This design was run with modified .lib files in place of the original ASAP7 PDK's. Gate delays, capacitances and power were changed (see the excerpt below), so these are not the results of the original ASAP7. The PDK's .lef, .gds and wire RC files are unchanged.

===== src/rtl/pwm_multi_shadow.sv =====
// rtl/pwm_multi_shadow.sv - N-channel PWM with shared period counter and boundary-synchronised shadow settings
// Edge or center aligned; staged settings move to the active set only at a period boundary or while disabled.
module pwm_multi_shadow #(
  parameter int R = 8,
  parameter int N = 4
) (
  input  logic           clk,
  input  logic           rst_n,
  input  logic           en,
  input  logic           load,
  input  logic [R-1:0]   period,
  input  logic [N*R-1:0] duty,
  input  logic           center,
  input  logic [N-1:0]   polarity,
  output logic [N-1:0]   pwm_out,
  output logic           cycle_start,
  output logic           pending,
  output logic           update_ack
);

  localparam logic [R-1:0] CNT_ZERO = '0;
  localparam logic [R-1:0] CNT_ONE  = R'(1);

  logic [R-1:0]   cnt_q, cnt_d;
  logic           dir_q, dir_d;  // 1 = counting down (center mode only)

  logic [R-1:0]   pend_period_q, pend_period_d;
  logic [N*R-1:0] pend_duty_q, pend_duty_d;
  logic           pend_center_q, pend_center_d;
  logic [N-1:0]   pend_pol_q, pend_pol_d;
  logic           pend_v_q, pend_v_d;

  logic [R-1:0]   act_period_q, act_period_d;
  logic [N*R-1:0] act_duty_q, act_duty_d;
  logic           act_center_q, act_center_d;
  logic [N-1:0]   act_pol_q, act_pol_d;

  logic [N-1:0]   pwm_q, pwm_d;
  logic           cs_q, cs_d;
  logic           ack_q, ack_d;

  logic           boundary;
  logic           xfer;

  always_comb begin
    boundary      = 1'b0;
    xfer          = 1'b0;
    cnt_d         = cnt_q;
    dir_d         = dir_q;
    pend_period_d = pend_period_q;
    pend_duty_d   = pend_duty_q;
    pend_center_d = pend_center_q;
    pend_pol_d    = pend_pol_q;
    pend_v_d      = pend_v_q;
    act_period_d  = act_period_q;
    act_duty_d    = act_duty_q;
    act_center_d  = act_center_q;
    act_pol_d     = act_pol_q;
    pwm_d         = '0;
    cs_d          = 1'b0;
    ack_d         = 1'b0;

    // Center mode with P==1 never turns around, so its boundary is the top of the up-ramp.
    if (act_period_q == CNT_ZERO) begin
      boundary = 1'b1;
    end else if (!act_center_q) begin
      boundary = (cnt_q == act_period_q);
    end else begin
      boundary = (cnt_q == CNT_ONE) && (dir_q || (act_period_q == CNT_ONE));
    end

    xfer = (boundary || !en) && pend_v_q;

    if (!en || boundary) begin
      cnt_d = CNT_ZERO;
      dir_d = 1'b0;
    end else if (!act_center_q) begin
      cnt_d = cnt_q + CNT_ONE;
    end else if (!dir_q) begin
      if (cnt_q == act_period_q) begin
        dir_d = 1'b1;
        cnt_d = cnt_q - CNT_ONE;
      end else begin
        cnt_d = cnt_q + CNT_ONE;
      end
    end else begin
      cnt_d = cnt_q - CNT_ONE;
    end

    if (xfer) begin
      act_period_d = pend_period_q;
      act_duty_d   = pend_duty_q;
      act_center_d = pend_center_q;
      act_pol_d    = pend_pol_q;
    end

    // A load on a transfer cycle stays staged; the old staged set is what moves.
    if (load) begin
      pend_period_d = period;
      pend_duty_d   = duty;
      pend_center_d = center;
      pend_pol_d    = polarity;
      pend_v_d      = 1'b1;
    end else if (xfer) begin
      pend_v_d = 1'b0;
    end

    for (int i = 0; i < N; i++) begin
      pwm_d[i] = (en && (cnt_q < act_duty_q[i*R +: R])) ^ act_pol_q[i];
    end
    cs_d  = en && (cnt_q == CNT_ZERO);
    ack_d = xfer;
  end

  always_ff @(posedge clk or negedge rst_n) begin
    if (!rst_n) begin
      cnt_q         <= '0;
      dir_q         <= 1'b0;
      pend_period_q <= '0;
      pend_duty_q   <= '0;
      pend_center_q <= 1'b0;
      pend_pol_q    <= '0;
      pend_v_q      <= 1'b0;
      act_period_q  <= '0;
      act_duty_q    <= '0;
      act_center_q  <= 1'b0;
      act_pol_q     <= '0;
      pwm_q         <= '0;
      cs_q          <= 1'b0;
      ack_q         <= 1'b0;
    end else begin
      cnt_q         <= cnt_d;
      dir_q         <= dir_d;
      pend_period_q <= pend_period_d;
      pend_duty_q   <= pend_duty_d;
      pend_center_q <= pend_center_d;
      pend_pol_q    <= pend_pol_d;
      pend_v_q      <= pend_v_d;
      act_period_q  <= act_period_d;
      act_duty_q    <= act_duty_d;
      act_center_q  <= act_center_d;
      act_pol_q     <= act_pol_d;
      pwm_q         <= pwm_d;
      cs_q          <= cs_d;
      ack_q         <= ack_d;
    end
  end

  assign pwm_out     = pwm_q;
  assign cycle_start = cs_q;
  assign pending     = pend_v_q;
  assign update_ack  = ack_q;

endmodule


===== config.mk =====
export PLATFORM = asap7
export DESIGN_NAME = pwm_multi_shadow
export DESIGN_NICKNAME = d
export VERILOG_FILES = /design/src/rtl/pwm_multi_shadow.sv
export SDC_FILE = /design/constraint.sdc
export NUM_CORES = 1
export LEC_CHECK = 0
export BC_NLDM_LIB_FILES = /design/modified/asap7sc7p5t_AO_RVT_FF_nldm_211120.lib /design/modified/asap7sc7p5t_INVBUF_RVT_FF_nldm_220122.lib /design/modified/asap7sc7p5t_OA_RVT_FF_nldm_211120.lib /design/modified/asap7sc7p5t_SIMPLE_RVT_FF_nldm_211120.lib /design/modified/asap7sc7p5t_SEQ_RVT_FF_nldm_220123.lib
export BUFFER_PORTS_ARGS = -buffer_cell BUFx2_ASAP7_75t_R
export CAP_MARGIN = 10
export CORE_MARGIN = 2
export CORE_UTILIZATION = 30
export CORNER = BC
export CTS_BUF_LIST = BUFx16f_ASAP7_75t_R
export CTS_CLUSTER_DIAMETER = 20
export CTS_CLUSTER_SIZE = 14
export DETAILED_ROUTE_END_ITERATION = 10
export PLACE_DENSITY_LB_ADDON = 0.08
export RECOVER_POWER = 100
export SLEW_MARGIN = 20
export SYNTH_ARGS = -nofsm -noshare
export SYNTH_HDL_FRONTEND = slang
export SYNTH_SLANG_ARGS = --single-unit

===== constraint.sdc =====
# times in ps, capacitances in fF
create_clock -name clk -period 210 [get_ports clk]
set_input_delay 0 -clock clk [delete_from_list [all_inputs] [get_ports clk]]
set_output_delay 0 -clock clk [all_outputs]
set_load 0.5 [all_outputs]

===== asap7_excerpts/config.mk =====
# From asap7/config.mk (excerpt)
# The design's config.mk overrides what is set with ?=.
export DONT_USE_CELLS          = *x1p*_ASAP7* *xp*_ASAP7*
export DONT_USE_CELLS          += SDF* ICG*
export MIN_ROUTING_LAYER       ?= M2
export MIN_CLK_ROUTING_LAYER   ?= M4
export MAX_ROUTING_LAYER       ?= M7

===== asap7_excerpts/tech.lef =====
# From asap7/lef/asap7_tech_1x_201209.lef (excerpt)
LAYER M1
  TYPE ROUTING ;
  DIRECTION VERTICAL ;
  PITCH 0.036 ;
  WIDTH 0.018 ;
END M1
LAYER M2
  TYPE ROUTING ;
  DIRECTION HORIZONTAL ;
  WIDTH 0.018 ;
  PITCH 0.045 0.036 ;
END M2
LAYER M3
  TYPE ROUTING ;
  DIRECTION VERTICAL ;
  PITCH 0.036 ;
  WIDTH 0.018 ;
END M3
LAYER M4
  TYPE ROUTING ;
  DIRECTION HORIZONTAL ;
  PITCH 0.048 ;
  WIDTH 0.024 ;
END M4
LAYER M5
  TYPE ROUTING ;
  DIRECTION VERTICAL ;
  PITCH 0.048 ;
  WIDTH 0.024 ;
END M5
LAYER M6
  TYPE ROUTING ;
  DIRECTION HORIZONTAL ;
  PITCH 0.064 ;
  WIDTH 0.032 ;
END M6
LAYER M7
  TYPE ROUTING ;
  DIRECTION VERTICAL ;
  PITCH 0.064 ;
  WIDTH 0.032 ;
  TYPE ROUTING ;
  DIRECTION VERTICAL ;
END M7
# From asap7/lef/asap7sc7p5t_28_R_1x_220121a.lef (excerpt)
SITE asap7sc7p5t
  CLASS CORE ;
  SIZE 0.054 BY 0.270 ;
END asap7sc7p5t

===== asap7_excerpts/setRC.tcl =====
# From asap7/setRC.tcl (excerpt)
# kohm/um and fF/um, for estimates until the routed wires are extracted.
set_layer_rc -layer M2 -resistance 4.62311E-02 -capacitance 1.84542E-01
set_layer_rc -layer M3 -resistance 3.63251E-02 -capacitance 1.53955E-01
set_layer_rc -layer M4 -resistance 2.03083E-02 -capacitance 1.89434E-01
set_layer_rc -layer M5 -resistance 1.93005E-02 -capacitance 1.71593E-01
set_layer_rc -layer M6 -resistance 1.18619E-02 -capacitance 1.76146E-01
set_layer_rc -layer M7 -resistance 1.25311E-02 -capacitance 1.47030E-01
set_wire_rc -signal -resistance 3.23151E-02 -capacitance 1.73323E-01
set_wire_rc -clock -resistance 5.13971E-02 -capacitance 1.44549E-01

===== asap7_excerpts/modified/cells.lib =====
/* Modified .lib (not the original ASAP7 values) */
/* An excerpt, not the whole library; the values are the modified ones that the flow read. Cells:
   for some kinds of gate, the type with the most total area after synthesis of the first run. It
   also covers part of the worst setup path after synthesis of the first run. Some of that path's
   arcs have their delay table, with only the index points near the path's slews and loads. Where
   several tables fit an arc's edges, the slowest sets its delay; tables that set no delay on this
   path are left out. The other tables are samples, cut to their first index points. Units and
   nominal conditions, the same in each file, are given once. Everything else is left out. */
/* /design/modified/asap7sc7p5t_AO_RVT_FF_nldm_211120.lib (modified) */
library (asap7sc7p5t_AO_RVT_FF_nldm_211120) {
  delay_model : table_lookup;
  capacitive_load_unit (1,ff);
  leakage_power_unit : "1pW";
  time_unit : "1ps";
  voltage_unit : "1V";
  nom_voltage : 0.77;
  lu_table_template (delay_template_7x7_x1) {
    variable_1 : input_net_transition;
    variable_2 : total_output_net_capacitance;
  }
  power_lut_template (power_template_7x7_x1) {
    variable_1 : input_transition_time;
    variable_2 : total_output_net_capacitance;
  }
  cell (AOI21x1_ASAP7_75t_R) {
    area : 0.11664;
    leakage_power () {
      value : 53.3231;
    }
    pin (Y) {
      direction : output;
      function : "(!A1 * !B) + (!A2 * !B)";
      max_capacitance : 23.04;
      timing () {
        related_pin : "B";
        timing_sense : negative_unate;
        timing_type : combinational;
        when : "(A1 * !A2)";
        cell_rise (delay_template_7x7_x1) {
          index_1 ("5, 10");
          index_2 ("0.36, 0.72");
          values ( \
            "4.60757, 5.30197", \
            "5.63502, 6.33121" \
          );
        }
      }
      internal_power () {
        related_pin : "B";
        when : "(!A1 * !A2)";
        rise_power (power_template_7x7_x1) {
          index_1 ("5, 10, 20");
          index_2 ("0.36, 0.72, 1.44");
          values ( \
            "0.383264, 0.388907, 0.394771", \
            "0.376814, 0.379945, 0.385467", \
            "0.381823, 0.382943, 0.384953" \
          );
        }
      }
    }
    pin (A1) {
      direction : input;
      capacitance : 1.64892;
    }
    pin (A2) {
      direction : input;
      capacitance : 1.44939;
    }
    pin (B) {
      direction : input;
      capacitance : 1.65135;
    }
  }
}
/* /design/modified/asap7sc7p5t_INVBUF_RVT_FF_nldm_220122.lib (modified) */
library (asap7sc7p5t_INVBUF_RVT_FF_nldm_211120) {
  lu_table_template (delay_template_7x7_x1) {
    variable_1 : input_net_transition;
    variable_2 : total_output_net_capacitance;
  }
  cell (BUFx12f_ASAP7_75t_R) {
    area : 0.26244;
    pin (Y) {
      direction : output;
      function : "A";
      max_capacitance : 368.64;
      timing () {
        related_pin : "A";
        timing_sense : positive_unate;
        timing_type : combinational;
        cell_fall (delay_template_7x7_x1) {
          index_1 ("5, 10, 20");
          index_2 ("5.76, 11.52");
          values ( \
            "9.06648, 10.3592", \
            "10.2526, 11.5462", \
            "12.4799, 13.7835" \
          );
        }
      }
    }
    pin (A) {
      direction : input;
      capacitance : 2.96599;
    }
  }
  cell (BUFx2_ASAP7_75t_R) {
    area : 0.0729;
    leakage_power () {
      value : 74.8016;
    }
    pin (Y) {
      direction : output;
      function : "A";
      max_capacitance : 92.16;
    }
    pin (A) {
      direction : input;
      capacitance : 0.657828;
    }
  }
  cell (INVx1_ASAP7_75t_R) {
    area : 0.04374;
    leakage_power () {
      value : 31.9639;
    }
    pin (Y) {
      direction : output;
      function : "!A";
      max_capacitance : 46.08;
      timing () {
        related_pin : "A";
        timing_sense : negative_unate;
        timing_type : combinational;
        cell_rise (delay_template_7x7_x1) {
          index_1 ("5, 10");
          index_2 ("0.72, 1.44, 2.88");
          values ( \
            "3.4492, 4.76071, 7.32886", \
            "4.43076, 5.87751, 8.43409" \
          );
        }
      }
    }
    pin (A) {
      direction : input;
      capacitance : 0.724739;
    }
  }
}
/* /design/modified/asap7sc7p5t_OA_RVT_FF_nldm_211120.lib (modified) */
library (asap7sc7p5t_OA_RVT_FF_nldm_211120) {
  lu_table_template (delay_template_7x7_x1) {
    variable_1 : input_net_transition;
    variable_2 : total_output_net_capacitance;
  }
  cell (OA21x2_ASAP7_75t_R) {
    area : 0.10206;
    leakage_power () {
      value : 67.484;
    }
    pin (Y) {
      direction : output;
      function : "(A1 * B) + (A2 * B)";
      max_capacitance : 92.16;
      timing () {
        related_pin : "A1";
        timing_sense : positive_unate;
        timing_type : combinational;
        cell_rise (delay_template_7x7_x1) {
          index_1 ("5, 10, 20");
          index_2 ("1.44, 2.88, 5.76");
          values ( \
            "17.5159, 20.35, 25.2044", \
            "19.1526, 21.9873, 26.838", \
            "22.2906, 25.0961, 29.9369" \
          );
        }
      }
    }
    pin (A1) {
      direction : input;
      capacitance : 0.723478;
    }
    pin (A2) {
      direction : input;
      capacitance : 0.758733;
    }
    pin (B) {
      direction : input;
      capacitance : 0.744496;
    }
  }
}
/* /design/modified/asap7sc7p5t_SIMPLE_RVT_FF_nldm_211120.lib (modified) */
library (asap7sc7p5t_SIMPLE_RVT_FF_nldm_250407) {
  lu_table_template (delay_template_7x7) {
    variable_1 : input_net_transition;
    variable_2 : total_output_net_capacitance;
  }
  power_lut_template (power_template_7x7) {
    variable_1 : input_transition_time;
    variable_2 : total_output_net_capacitance;
  }
  cell (AND2x4_ASAP7_75t_R) {
    area : 0.1458;
    cell_leakage_power : 160.849;
    leakage_power () {
      value : 160.849;
    }
    pin (Y) {
      direction : output;
      function : "(A * B)";
      max_capacitance : 184.32;
      timing () {
        related_pin : "B";
        timing_sense : positive_unate;
        timing_type : combinational;
        cell_fall (delay_template_7x7) {
          index_1 ("5, 10");
          index_2 ("2.88, 5.76, 11.52");
          values ( \
            "13.812, 16.0995, 20.0114", \
            "15.5109, 17.7946, 21.7129" \
          );
        }
      }
      internal_power () {
        related_pin : "B";
        rise_power (power_template_7x7) {
          index_1 ("5, 10");
          index_2 ("2.88, 5.76, 11.52");
          values ( \
            "1.39767, 1.44483, 1.49141", \
            "1.37703, 1.42215, 1.47048" \
          );
        }
      }
    }
    pin (A) {
      direction : input;
      capacitance : 1.06059;
    }
    pin (B) {
      direction : input;
      capacitance : 1.02206;
    }
  }
  cell (MAJx2_ASAP7_75t_R) {
    area : 0.13122;
    cell_leakage_power : 133.707;
    leakage_power () {
      value : 133.707;
    }
    pin (Y) {
      direction : output;
      function : "(A * B) + (A * C) + (B * C)";
      max_capacitance : 92.16;
      timing () {
        related_pin : "A";
        timing_sense : positive_unate;
        timing_type : combinational;
        cell_rise (delay_template_7x7) {
          index_1 ("5, 10, 20");
          index_2 ("1.44, 2.88, 5.76");
          values ( \
            "18.2529, 21.0769, 25.9079", \
            "19.8393, 22.6589, 27.4781", \
            "22.9774, 25.7886, 30.5966" \
          );
        }
      }
    }
    pin (A) {
      direction : input;
      capacitance : 0.81851;
    }
    pin (B) {
      direction : input;
      capacitance : 1.55087;
    }
    pin (C) {
      direction : input;
      capacitance : 1.33555;
    }
  }
  cell (NAND2x1_ASAP7_75t_R) {
    area : 0.08748;
    cell_leakage_power : 38.7021;
    leakage_power () {
      value : 38.7021;
    }
    pin (Y) {
      direction : output;
      function : "(!A) + (!B)";
      max_capacitance : 46.08;
      timing () {
        related_pin : "A";
        timing_sense : negative_unate;
        timing_type : combinational;
        cell_rise (delay_template_7x7) {
          index_1 ("5, 10, 20");
          index_2 ("0.72, 1.44, 2.88");
          values ( \
            "5.27336, 6.6349, 9.28152", \
            "6.38791, 7.75758, 10.4222", \
            "8.36012, 9.98981, 12.7595" \
          );
        }
      }
    }
    pin (A) {
      direction : input;
      capacitance : 1.26241;
    }
    pin (B) {
      direction : input;
      capacitance : 1.26424;
    }
  }
  cell (NOR2x1_ASAP7_75t_R) {
    area : 0.08748;
    cell_leakage_power : 32.111;
    leakage_power () {
      value : 32.111;
    }
    pin (Y) {
      direction : output;
      function : "(!A * !B)";
      max_capacitance : 46.08;
      timing () {
        related_pin : "A";
        timing_sense : negative_unate;
        timing_type : combinational;
        cell_rise (delay_template_7x7) {
          index_1 ("5, 10, 20");
          index_2 ("0.72, 1.44");
          values ( \
            "8.78647, 11.2328", \
            "10.3647, 12.8891", \
            "12.398, 15.4077" \
          );
        }
      }
    }
    pin (A) {
      direction : input;
      capacitance : 0.99139;
    }
    pin (B) {
      direction : input;
      capacitance : 1.00481;
    }
  }
  cell (OR3x1_ASAP7_75t_R) {
    area : 0.08748;
    cell_leakage_power : 50.9647;
    leakage_power () {
      value : 50.9647;
    }
    pin (Y) {
      direction : output;
      function : "(A) + (B) + (C)";
      max_capacitance : 46.08;
    }
    pin (A) {
      direction : input;
      capacitance : 0.77136;
    }
    pin (B) {
      direction : input;
      capacitance : 0.723561;
    }
    pin (C) {
      direction : input;
      capacitance : 0.762596;
    }
  }
  cell (OR4x1_ASAP7_75t_R) {
    area : 0.10206;
    pin (Y) {
      direction : output;
      function : "(A) + (B) + (C) + (D)";
      max_capacitance : 46.08;
      timing () {
        related_pin : "C";
        timing_sense : positive_unate;
        timing_type : combinational;
        cell_fall (delay_template_7x7) {
          index_1 ("5, 10");
          index_2 ("0.72, 1.44, 2.88, 5.76");
          values ( \
            "31.5139, 35.1457, 41.0732, 51.0529", \
            "32.6395, 36.2546, 42.1888, 52.1708" \
          );
        }
      }
    }
    pin (A) {
      direction : input;
      capacitance : 0.775177;
    }
    pin (B) {
      direction : input;
      capacitance : 0.724101;
    }
    pin (C) {
      direction : input;
      capacitance : 0.722554;
    }
    pin (D) {
      direction : input;
      capacitance : 0.743923;
    }
  }
  cell (TIEHIx1_ASAP7_75t_R) {
    area : 0.04374;
    cell_leakage_power : 0.942682;
    leakage_power () {
      value : 0.942682;
    }
    pin (H) {
      direction : output;
      function : "1";
    }
  }
  cell (XNOR2x2_ASAP7_75t_R) {
    area : 0.16038;
    cell_leakage_power : 166.714;
    leakage_power () {
      value : 166.714;
    }
    pin (Y) {
      direction : output;
      function : "(A * B) + (!A * !B)";
      max_capacitance : 92.16;
    }
    pin (A) {
      direction : input;
      capacitance : 1.2554;
    }
    pin (B) {
      direction : input;
      capacitance : 1.17663;
    }
  }
  cell (XOR2x2_ASAP7_75t_R) {
    area : 0.16038;
    pin (Y) {
      direction : output;
      function : "(A * !B) + (!A * B)";
      max_capacitance : 92.16;
      timing () {
        related_pin : "B";
        timing_sense : negative_unate;
        timing_type : combinational;
        when : "A";
        cell_fall (delay_template_7x7) {
          index_1 ("5, 10");
          index_2 ("1.44, 2.88");
          values ( \
            "15.8351, 17.6017", \
            "16.5933, 18.361" \
          );
        }
      }
    }
    pin (A) {
      direction : input;
      capacitance : 1.15516;
    }
    pin (B) {
      direction : input;
      capacitance : 1.25482;
    }
  }
}
/* /design/modified/asap7sc7p5t_SEQ_RVT_FF_nldm_220123.lib (modified) */
library (asap7sc7p5t_SEQ_RVT_FF_nldm_220123) {
  lu_table_template (delay_template_7x7) {
    variable_1 : input_net_transition;
    variable_2 : total_output_net_capacitance;
  }
  power_lut_template (passive_power_template_7x1) {
    variable_1 : input_transition_time;
  }
  cell (DFFASRHQNx1_ASAP7_75t_R) {
    area : 0.37908;
    leakage_power () {
      value : 211.645;
    }
    pin (QN) {
      direction : output;
      function : "IQN";
      max_capacitance : 46.08;
      timing () {
        related_pin : "CLK";
        timing_sense : non_unate;
        timing_type : rising_edge;
        cell_rise (delay_template_7x7) {
          index_1 ("5, 10");
          index_2 ("1.44, 2.88, 5.76");
          values ( \
            "31.5711, 36.1182, 43.6671", \
            "32.7608, 37.3101, 44.8573" \
          );
        }
      }
    }
    pin (CLK) {
      direction : input;
      capacitance : 0.538373;
      internal_power () {
        when : "(!D * !RESETN * !SETN * !QN)";
        rise_power (passive_power_template_7x1) {
          index_1 ("5, 10, 20");
          values ( \
            "0.60879, 0.599981, 0.591449" \
          );
        }
      }
    }
    pin (D) {
      direction : input;
      capacitance : 0.667069;
    }
    pin (RESETN) {
      direction : input;
      capacitance : 0.859113;
    }
    pin (SETN) {
      direction : input;
      capacitance : 1.24597;
    }
    ff (IQN,IQNN) {
      clear : "!SETN";
      clocked_on : "CLK";
      next_state : "!D";
      preset : "!RESETN";
    }
  }
}

The following results are with the modified .lib, not the original.
* Cells and area after synthesis of the first run, for the excerpt's cell types
** Cells by type
- DFFASRHQNx1 :: number 106, total area 40.182 µm²
- AND2x4 :: number 40, total area 5.832 µm²
- AOI21x1 :: number 50, total area 5.832 µm²
- NOR2x1 :: number 47, total area 4.112 µm²
- XNOR2x2 :: number 25, total area 4.010 µm²
- OA21x2 :: number 14, total area 1.429 µm²
- INVx1 :: number 32, total area 1.400 µm²
- XOR2x2 :: number 8, total area 1.283 µm²
- BUFx2 :: number 16, total area 1.166 µm²
- BUFx12f :: number 4, total area 1.050 µm²
- NAND2x1 :: number 12, total area 1.050 µm²
- MAJx2 :: number 6, total area 0.787 µm²
- OR3x1 :: number 5, total area 0.437 µm²
- OR4x1 :: number 3, total area 0.306 µm²
- TIEHIx1 :: number 1, total area 0.044 µm²
- types not in the excerpt (18) :: number 122, total area 12.801 µm²
- total :: number 491, total area 81.721 µm²

* Cell delays on the worst setup path before layout of the first run
No wires, ideal clock.
** Launch
- Path type :: reg-to-reg
- Launch clock arrival :: 0.0 ps
** Arc by arc
- DFFASRHQNx1 :: arc CLK to QN, transitions rise to rise, slew at the input 0.0 ps, fanout 1, load 1.52 fF, arc delay 30.6 ps, arrival at the output 30.6 ps
- BUFx6f :: arc A to Y, transitions rise to rise, slew at the input 14.8 ps, fanout 9, load 7.49 fF, arc delay 12.2 ps, arrival at the output 42.9 ps
- XOR2x2 :: arc B to Y, transitions rise to fall, slew at the input 8.2 ps, fanout 1, load 0.72 fF, arc delay 15.4 ps, arrival at the output 58.3 ps
- OR4x1 :: arc C to Y, transitions fall to fall, slew at the input 5.8 ps, fanout 3, load 2.19 fF, arc delay 38.4 ps, arrival at the output 96.7 ps
- OR3x1 :: arc C to Y, transitions fall to fall, slew at the input 21.9 ps, fanout 5, load 3.74 fF, arc delay 39.8 ps, arrival at the output 136.5 ps
- AO21x1 :: arc A1 to Y, transitions fall to fall, slew at the input 29.0 ps, fanout 1, load 1.52 fF, arc delay 16.1 ps, arrival at the output 152.6 ps
- BUFx6f :: arc A to Y, transitions fall to fall, slew at the input 8.0 ps, fanout 10, load 17.30 fF, arc delay 14.4 ps, arrival at the output 167.0 ps
- BUFx12f :: arc A to Y, transitions fall to fall, slew at the input 13.4 ps, fanout 10, load 10.22 fF, arc delay 12.0 ps, arrival at the output 179.0 ps
- AND2x4 :: arc B to Y, transitions fall to fall, slew at the input 6.5 ps, fanout 1, load 1.65 fF, arc delay 13.4 ps, arrival at the output 192.4 ps
- AOI21x1 :: arc B to Y, transitions fall to rise, slew at the input 6.4 ps, fanout 1, load 0.67 fF, arc delay 5.5 ps, arrival at the output 197.9 ps
** At the end point
- Data arrival time :: 197.9 ps
- Data required time :: 198.5 ps
- Setup slack :: 0.6 ps

The following results are with the modified .lib, not the original.
==> results of run 1 <==
-- power by group --
part / internal, mW / switching, mW / leakage, nW
clock: 0.451 / 0.333 / 2.83
combinational: 0.426 / 0.251 / 35.7
sequential: 1.34 / 0.0976 / 13.8
total: 2.21 / 0.681 / 52.3
-- worst paths after layout --
path / start / end / slack [ps] / cells after the start
max: cnt_q[2] / act_duty_q[31] / -6 / 8
max reg2reg: cnt_q[2] / act_duty_q[31] / -6 / 8
min in group clk: period[6] / pend_period_q[6] / 0.8 / 5
min: rst_n / act_pol_q[2] / -0.5 / 3
min reg2reg: pend_duty_q[8] / act_duty_q[8] / 30 / 1
max in group asynchronous: rst_n / pend_duty_q[0] / 142 / 4
-- cell type report --
type / count / area [µm²]
timing repair buffer: 253 / 19.8
tie: 106 / 4.64
fill: 1361 / 156
multi-input combinational: 323 / 36.8
sequential: 106 / 40.2
clock inverter: 7 / 0.481
tap: 120 / 3.50
inverter: 33 / 1.49
clock buffer: 9 / 2.89
-- routing by layer --
| metal | track usage (%) | vias up | routed length, µm |
|---|---|---|---|
| M2 | 12.6 | 3299 | 783 |
| M5 | 1.38 | 0 | 56 |
| M3 | 10.4 | 198 | 853 |
| M7 | 0 | - | 0 |
| M6 | 0 | 0 | 0 |
| M1 | - | 2211 | - |
| M4 | 1.50 | 38 | 106 |
-- cell usage after synthesis, drive strengths merged (2+ instances only) --
cell type and number:
AO21 49, NOR2 47, NOR3 3, OA211 10, XOR2 8, OR2 4, OR4 3, AND3 9
AO22 4, DFFASRHQN 106, INV 33, AOI22 4, OAI22 2, NAND2 12, OR3 5, AND2 51
AOI21 50, OA21 14, AO221 4, BUF 28, AND4 7, AOI211 3, XNOR2 25, MAJ 6
-- timing repair --
item | in CTS | in global routing
endpoints found under the setup margin | 20 | 47
hold buffers | 148 | 0
cloned | 0 | 0
pin swaps | 0 | 6
endpoints found under the hold margin | 79 | 0
resized for setup | 0 | 9
setup buffers | 1 | 6
-- metrics by stage --
step                      instance area (µm²)  util, %  total power [mW]  TNS [ps]
after floorplan                          86.3        -              1.94         0
after global placement                   94.7     35.6              2.04         0
after detailed placement                 94.7     35.6              2.04     -1.53
after CTS                                 109     41.0              2.90         0
after global routing                      110     41.3              2.96      -237
final                                     110     41.3              2.90     -81.5
-- placed cells by master, fill, tap and decap left out, types with 5 or more instances in the layout --
| cell type | n |
|---|---|
| OR3x1 | 5 |
| AND2x4 | 41 |
| BUFx6f | 7 |
| NOR2x1 | 47 |
| AOI21x1 | 50 |
| BUFx2 | 213 |
| DFFASRHQNx1 | 106 |
| MAJx2 | 6 |
| NAND2x1 | 12 |
| INVx1 | 34 |
| BUFx3 | 30 |
| AO21x1 | 47 |
| AND3x1 | 9 |
| BUFx16f | 9 |
| OA21x2 | 14 |
| XNOR2x2 | 25 |
| OA211x2 | 10 |
| AND4x1 | 7 |
| TIEHIx1 | 106 |
| XOR2x2 | 8 |
| AND2x2 | 10 |
-- worst max-delay path, stage by stage (launching register included) --
cell,delay (ps)
DFFASRHQNx1,37
XOR2x2,19
OR4x1,42
OR3x1,35
AO21x2,19
BUFx12f,11
BUFx6f,9
AND2x4,18
AOI21x1,6
-- cells by family after synthesis --
| group | count (synthesis) | synth area share, % |
|---|---|---|
| AO/OA/AOI/OAI | 142 | 18.9 |
| AND/OR/NAND/NOR | 142 | 18.5 |
| flip-flops | 106 | 49.2 |
| buffers and inverters | 61 | 5.89 |
| XOR/XNOR | 33 | 6.48 |
| adder cells (fa/ha/maj) | 6 | 0.963 |
| other | 1 | 0.0535 |
-- sequential cells by signal, indices dropped and copies added, names as in the netlist --
| register | count |
|---|---|
| act_center_q | 1 |
| act_duty_q | 32 |
| act_period_q | 8 |
| act_pol_q | 4 |
| cnt_q | 8 |
| cycle_start | 1 |
| dir_q | 1 |
| pend_center_q | 1 |
| pend_duty_q | 32 |
| pend_period_q | 8 |
| pend_pol_q | 4 |
| pending | 1 |
| pwm_out | 4 |
| update_ack | 1 |
==> out/results.ini, run 1 <==
[timing]
skew_ps=4.22
finalSetupViolCount=26
hold_slack_ps=-0.494
max_freq_mhz=4620
worst_slack_ps=-6.44
fin_crit_ps=216
hold_viol=1
rsz0062_at_grt=true
drv_slew=0
timing.slew.headroom_pct=62.6
fin_crit_sh_pct=103
max_slew.worst_pin.slew_ps=120

[floorplan]
start_util_pct=30.7
io_pins=56
rows=60
die_x_um=20.5
die_h_um=20.5
dieArea_um2=420
core_area_um2=266

[job]
drv_cap=0

[clock_network]
cts_made_buffers=9
cts-root-buf=BUFx16f
cts_tree=done
clock-sinks=106
htreeDepth=3
cts.clk_slew.worst_paths_ps=8
cts_max_path_buffers=2
clk_latency_ps=32

[drt]
firstDrtPassIters=4
detail-route-antenna-nets=0
routed_wl_um=1800
wire_per_inst_um=1.88
vias_per_cell=6.00
first_iter_violations=119
num_vias=5746
drc=0

[power_and_ir_drop]
peakVddDrop_mv=8.79
power.density_nw_per_um2=26400
power_leakage_nw=52.3

[global_routing]
grt_max_degree=33
grt.overflow.total=0
track_usage_pct=5.32
grt_first_pass_wirelength_um=2880
grt_pass1_vias=5554

[critical_path]
critical_path.max_fanout=9
start_kind=flop
cp.arrival_ps=235
crit_path_end_kind=flop
critPathRequiredTime_ps=228
crit_type=flop to flop

[placed_design]
port_buffers=55
dp_hpwl_um=1280
dpl.cell_count=786
pre_cts_ws_ps=-0.732
routabilityCongestion=0.558

[synth]
ys.flop_type=DFFASRHQNx1
syn_area_um2=81.7
ys_async_sr_fraction_pct=100
yosys-top-cells-area=DFFASRHQNx1 (49%), AND2x4 (7.1%), AOI21x1 (7.1%), AO21x1 (5.2%), NOR2x1 (5.0%)
synth_top_area_share_pct=49.2
synth-seq-cells=106
synthDistinctLibCells=33
synth_warnings=1
yosysSeqAreaShare_pct=49.2
synth_area_leader_cell=DFFASRHQNx1
syn_avg_cell_area_um2=0.166
syn_inst=491

[final_layout]
syn_to_final_growth_pct=34.3
nets=881
layout.cells.non_filler=957
diodes=0
drive_gt1_share_pct=46.4

[status]
status=finished with violations
violations=negative hold slack, negative setup slack

[hold_path]
hold_class=primary input to asynchronous set/reset pin

Power figures use the tool's default switching activity.
==> run 2: changes to the inputs <==
CORE_ASPECT_RATIO = 1.1   (was unset)
The following results are with the modified .lib, not the original.
==> run 2 against run 1 <==
  * The flow now finishes without violations
  * Worst hold slack improved by 2.7 ps
  * Clock power is 3.6% lower
  * Total power decreased by 0.71%
  * Critical path type unchanged
  * Combinational power grew 0.7%
==> out/results.ini, run 2 (synthesis results as in run 1) <==
[status]
status=completed

[critical_path]
crit_path_end_kind=flop
start_kind=flop
critical_path.max_fanout=24  ; +15
critPathRequiredTime_ps=228  ; about the same
cp.arrival_ps=225  ; -9 ps
crit_type=flop to flop

[final_layout]
nets=895  ; +1.6%
seq_area_um2=40.2  ; unchanged
final_common_cell=BUFx2
final_cell_mix=BUFx2 (230), DFFASRHQNx1 (106), TIEHIx1 (106), AOI21x1 (50)
multi_input_area_um2=36.7  ; -0.16%
fillers=1385  ; +1.8%
drive_gt1_share_pct=47.1  ; +0.77 points
syn_to_final_growth_pct=35.3
top_regs=act_duty_q (32), pend_duty_q (32)
diodes=0  ; unchanged

[timing]
finalSetupViolCount=0  ; -100%
hold_slack_ps=2.18  ; +2.67 ps
max_slew.worst_pin.slew_ps=110  ; -9.52 ps
hold_viol=0  ; -1
rsz0062_at_grt=true
timing.slew.headroom_pct=65.6  ; +3.0 points
skew_ps=4.19  ; -0.0371 ps
setup_tns_ps=0  ; +81.5 ps
worst_slack_ps=2.81  ; +9.25 ps
max_freq_mhz=4830  ; +4.5%
fin_crit_sh_pct=98.7  ; -4.4 points
fin_crit_ps=207  ; -9.25 ps
drv_slew=0  ; unchanged

[floorplan]
rows=63  ; +5.0%
start_util_pct=30.7  ; -0.051 points
die_h_um=21.3  ; +3.9%
die_x_um=19.7  ; -3.7%
io_pins=56  ; unchanged
core_area_um2=266  ; +0.16%
dieArea_um2=421  ; about the same

[power_and_ir_drop]
combPwrFrac_pct=23.7  ; +0.3 points
p_clk_share_pct=26.3  ; -0.8 points
power_leakage_nw=52.2  ; -0.27%
seq_power_share_pct=50.0  ; +0.5 points
power.density_nw_per_um2=26000  ; -1.4%
internal_power_mw=2.21  ; about the same
peakVddDrop_mv=8.76  ; -0.41%
p_sw_share_pct=23.0  ; -0.49 points
p_switching_mw=0.662  ; -2.8%

[hold_path]
hold_class=primary input to flop

[drt]
routed-wl-m4_um=90  ; -15%
num_vias=5743  ; -0.052%
drc=0  ; unchanged
wl_m2_um=770  ; -1.7%
wire_per_inst_um=1.89  ; +0.68%
routed_wl_um=1850  ; +2.8%
firstDrtPassIters=4  ; unchanged
vias_per_cell=5.88  ; -2.1%
detail-route-antenna-nets=0  ; unchanged
m3_length_um=940  ; +10%
first_iter_violations=100  ; -16%

[global_routing]
track_usage_pct=5.48  ; +0.16 points
grt_max_degree=34  ; +3.0%
grt_pass1_vias=5711  ; +2.8%
grt.overflow.total=0  ; unchanged
grt_first_pass_wirelength_um=2950  ; +2.4%

[placed_design]
dp_hpwl_um=1280  ; -0.27%
pre_cts_ws_ps=2.20  ; +2.93 ps
port_buffers=55  ; unchanged
routabilityCongestion=0.526  ; -5.9%

[clock_network]
cts_made_buffers=9  ; unchanged
cts_tree=done
clk_latency_ps=33  ; about the same
cts_max_path_buffers=2  ; unchanged
htreeDepth=3  ; unchanged
cts-root-buf=BUFx16f
clock-sinks=106  ; unchanged
cts.clk_slew.worst_paths_ps=10  ; +2 ps

[job]
drv_cap=0  ; unchanged

==> run 2: changes by cell type in the layout (fill, tap and decap cells not counted), sizes merged <==
cell  before  now
BUF      262  276
==> run 2: routing by layer <==
layer | global-route usage [%] | part of all wire [%]
M2 | 12.1 | 42
M3 | 11.4 | 51
M4 | 1.60 | 4.9
M5 | 1.53 | 2.5
M6 | 0 | 0
M7 | 0 | 0
==> run 2: metrics by stage <==
stage	power (mW)	instance area, µm²	std cells	util, %
6_report	2.87	111	977	41.5
5_1_grt	2.95	111	977	41.5
4_1_cts	2.89	110	970	41.3
3_5_place_dp	2.05	94.9	792	35.6
3_3_place_gp	2.04	94.9	792	35.6
2_1_floorplan	1.94	86.3	596	-
==> run 2: area by class of cell <==
cell class,count,share of cell area [%]
timing repair buffer,267,18.6
multi-input combinational,323,33.2
clock buffer,9,2.61
inverter,33,1.36
sequential,106,36.3
tie,106,4.19
tap,126,3.32
clock inverter,7,0.343
==> run 2: path summary, 6_finish.rpt <==
| path | startpoint | to | slack [ps] | depth (start not counted) |
|---|---|---|---|---|
| max | cnt_q[2] | act_duty_q[10] | 3 | 7 |
| min | duty[25] | pend_duty_q[25] | 2 | 5 |
| max reg2reg | cnt_q[2] | act_duty_q[10] | 3 | 7 |
| min reg2reg | pend_duty_q[30] | act_duty_q[30] | 29 | 1 |
| max in group asynchronous | rst_n | act_duty_q[10] | 158 | 5 |
| min in group asynchronous | rst_n | pend_duty_q[16] | 10 | 5 |
==> run 2: what timing repair did <==
action	CTS	global route
setup buffers	0	2
endpoints found under the hold margin	71	4
resized for setup	0	10
setup endpoints to repair	0	48
hold buffers	162	4
==> run 2: worst max-delay path, cell delays in order, from the launching register on <==
cell,delay [ps]
DFFASRHQNx1,35
XOR2x2,18
OR4x1,42
OR3x1,34
AO21x2,17
BUFx10,16
AND2x2,21
AOI21x1,6
==> run 2: power by group through the flow <==
stage	clock network [mW]	registers, mW	logic, mW
6_report	0.756	1.44	0.682
5_1_grt	0.793	1.44	0.711
3_3_place_gp	0	1.46	0.586
3_5_place_dp	0	1.46	0.591
4_1_cts	0.771	1.44	0.680
2_1_floorplan	0	1.45	0.486
==> run 3: changes to the inputs <==
HOLD_SLACK_MARGIN = 12.0   (was unset)
clock period = 240 ps   (was 210 ps; I/O delays follow)
The following results are with the modified .lib, not the original.
==> run 3 against run 2 <==
  * Highest routed layer unchanged
  * First-iteration DRC count grew 48%
  * Via count grew 1.1%
  * Critical endpoint is now act_duty_q[25]
  * Final area grew 0.98%
==> out/results.ini, run 3 (synthesis results as in run 1) <==
[status]
status=completed

[clock_network]
cts_made_buffers=9  ; unchanged
cts_max_path_buffers=2  ; unchanged
cts.clk_slew.worst_paths_ps=11  ; about the same
htreeDepth=3  ; unchanged
clk_latency_ps=33  ; about the same
cts_setup_buffers=0  ; unchanged
cts_tree=done
clock-sinks=106  ; unchanged
cts-root-buf=BUFx16f

[final_layout]
top_regs=act_duty_q (32), pend_duty_q (32)
drive_gt1_share_pct=48.9  ; +1.7 points
final_cell_mix=BUFx2 (282), DFFASRHQNx1 (106), TIEHIx1 (106), AOI21x1 (50), AO21x1 (49)
diodes=0  ; unchanged
syn_to_final_growth_pct=36.6
nets=924  ; +3.2%
final_common_cell=BUFx2

[critical_path]
rrSetupSlack_ps=12  ; +9 ps
slowest_delay_ps=42  ; about the same
critical_path.max_fanout=17  ; -29%
crit_top_cell=BUFx6f
start_kind=flop
critPathRequiredTime_ps=266  ; +38 ps
crit_path_end_kind=flop
slowest_stage=DFFASRHQNx1
crit_type=flop to flop
worstPathCellList=XOR2x2 -> OR4x1 -> OR3x1 -> AO21x1 -> BUFx6f -> INVx2 -> BUFx6f -> AOI21x1
cp.arrival_ps=254  ; +29 ps

[drt]
num_vias=5808  ; +1.1%
drc=0  ; unchanged
vias_per_cell=5.78  ; -1.6%
wire_per_inst_um=1.75  ; -7.7%
first_iter_violations=148  ; +48%
routed_wl_um=1750  ; -5.1%
detail-route-antenna-nets=0  ; unchanged
firstDrtPassIters=2  ; -2

[timing]
rsz0062_at_grt=false
setup_tns_ps=0  ; unchanged
finalSetupViolCount=0  ; unchanged
fin_crit_ps=228  ; +20.7 ps
drv_slew=0  ; unchanged
hold_slack_ps=10.3  ; +8.15 ps
skew_ps=5.07  ; +0.884 ps
fin_crit_sh_pct=94.9  ; -3.7 points
timing.slew.headroom_pct=57.0  ; -8.6 points
max_slew.worst_pin.slew_ps=138  ; +27.5 ps
max_freq_mhz=4390  ; -9.1%
hold_viol=0  ; unchanged

[floorplan]
start_util_pct=30.7  ; unchanged
io_pins=56  ; unchanged
dieArea_um2=421  ; unchanged
rows=63  ; unchanged
core_area_um2=266  ; unchanged
die_x_um=19.7  ; unchanged
die_h_um=21.3  ; unchanged

[power_and_ir_drop]
combPwrFrac_pct=22.9  ; -0.8 points
p_switching_mw=0.587  ; -11%
p_clk_share_pct=27.0  ; +0.7 points
power_leakage_nw=51.7  ; -0.84%
internal_power_mw=1.93  ; -13%
peakVddDrop_mv=7.02  ; -20%
seq_power_share_pct=50.1  ; about the same
p_sw_share_pct=23.3  ; +0.29 points
power.density_nw_per_um2=22600  ; -13%

[placed_design]
dp_hpwl_um=1200  ; -6.3%
routabilityCongestion=0.544  ; +3.6%
port_buffers=55  ; unchanged

[global_routing]
grt_max_degree=50  ; +47%
grt_first_pass_wirelength_um=2810  ; -4.5%
track_usage_pct=5.14  ; -0.33 points
grt_pass1_vias=5504  ; -3.6%
grt.overflow.total=0  ; unchanged

[job]
drv_cap=0  ; unchanged

[hold_path]
hold_class=primary input to flop

run 3: worst paths after layout:
check / cells after the start / end / from
min in group asynchronous: 6 / pend_duty_q[10] / rst_n
worst min register to register: 1 / act_duty_q[23] / pend_duty_q[23]
worst max register to register: 8 / act_duty_q[25] / act_period_q[6]
worst min-delay path: 6 / pend_duty_q[22] / duty[22]
max in group asynchronous: 7 / act_duty_q[30] / rst_n
worst max-delay path: 8 / act_duty_q[25] / act_period_q[6]
run 3: layout make-up:
| class | instances | area [µm²] |
|---|---|---|
| clock buffer | 9 | 2.89 |
| fill | 1366 | 155 |
| sequential | 106 | 40.2 |
| timing repair buffer | 296 | 22.1 |
| multi-input combinational | 323 | 36.3 |
| tie | 106 | 4.64 |
| clock inverter | 5 | 0.408 |
| tap | 126 | 3.67 |
| inverter | 33 | 1.46 |
run 3: critical path, delay by kind of cell, from the launching register on:
| family | cells | cell delay, ps |
|---|---|---|
| AND/OR/NAND/NOR | 2 | 75 |
| XOR/XNOR | 1 | 21 |
| flip-flops | 1 | 42 |
| buffers and inverters | 3 | 54 |
| AO/OA/AOI/OAI | 2 | 23 |
run 3: timing repair:
action	in CTS	in global routing
hold buffers	159	57
resized for setup	0	0
endpoints found under the hold margin	155	37
endpoints found under the setup margin	0	0
run 3: stage by stage:
stage	power [mW]	area (µm²)	utilization [%]	instances	worst slack, ps
finish	2.52	112	41.9	1004	12.1
floorplan	1.69	86.3	-	596	30.6
CTS	2.52	108	40.6	947	23.5
global route	2.58	112	41.9	1004	6.23
global placement	1.77	93.3	35.0	774	21.2
detailed placement	1.77	93.3	35.0	774	22.5
run 3: power by group through the flow:
stage	Clock, mW	Combinational, mW	Sequential (mW)
2_1_floorplan	0	0.425	1.27
3_3_place_gp	0	0.488	1.28
3_5_place_dp	0	0.489	1.28
4_1_cts	0.691	0.566	1.27
5_1_grt	0.707	0.603	1.27
6_report	0.679	0.577	1.26
run 3: metal layers:
layer  wire length (µm)  share of wire (%)  track usage [%]
M4                   91                5.2             1.28
M6                    0                  0                0
M7                    0                  0                0
M5                   55                3.1             1.69
M2                  740                 42             11.9
M3                  867                 49             10.2
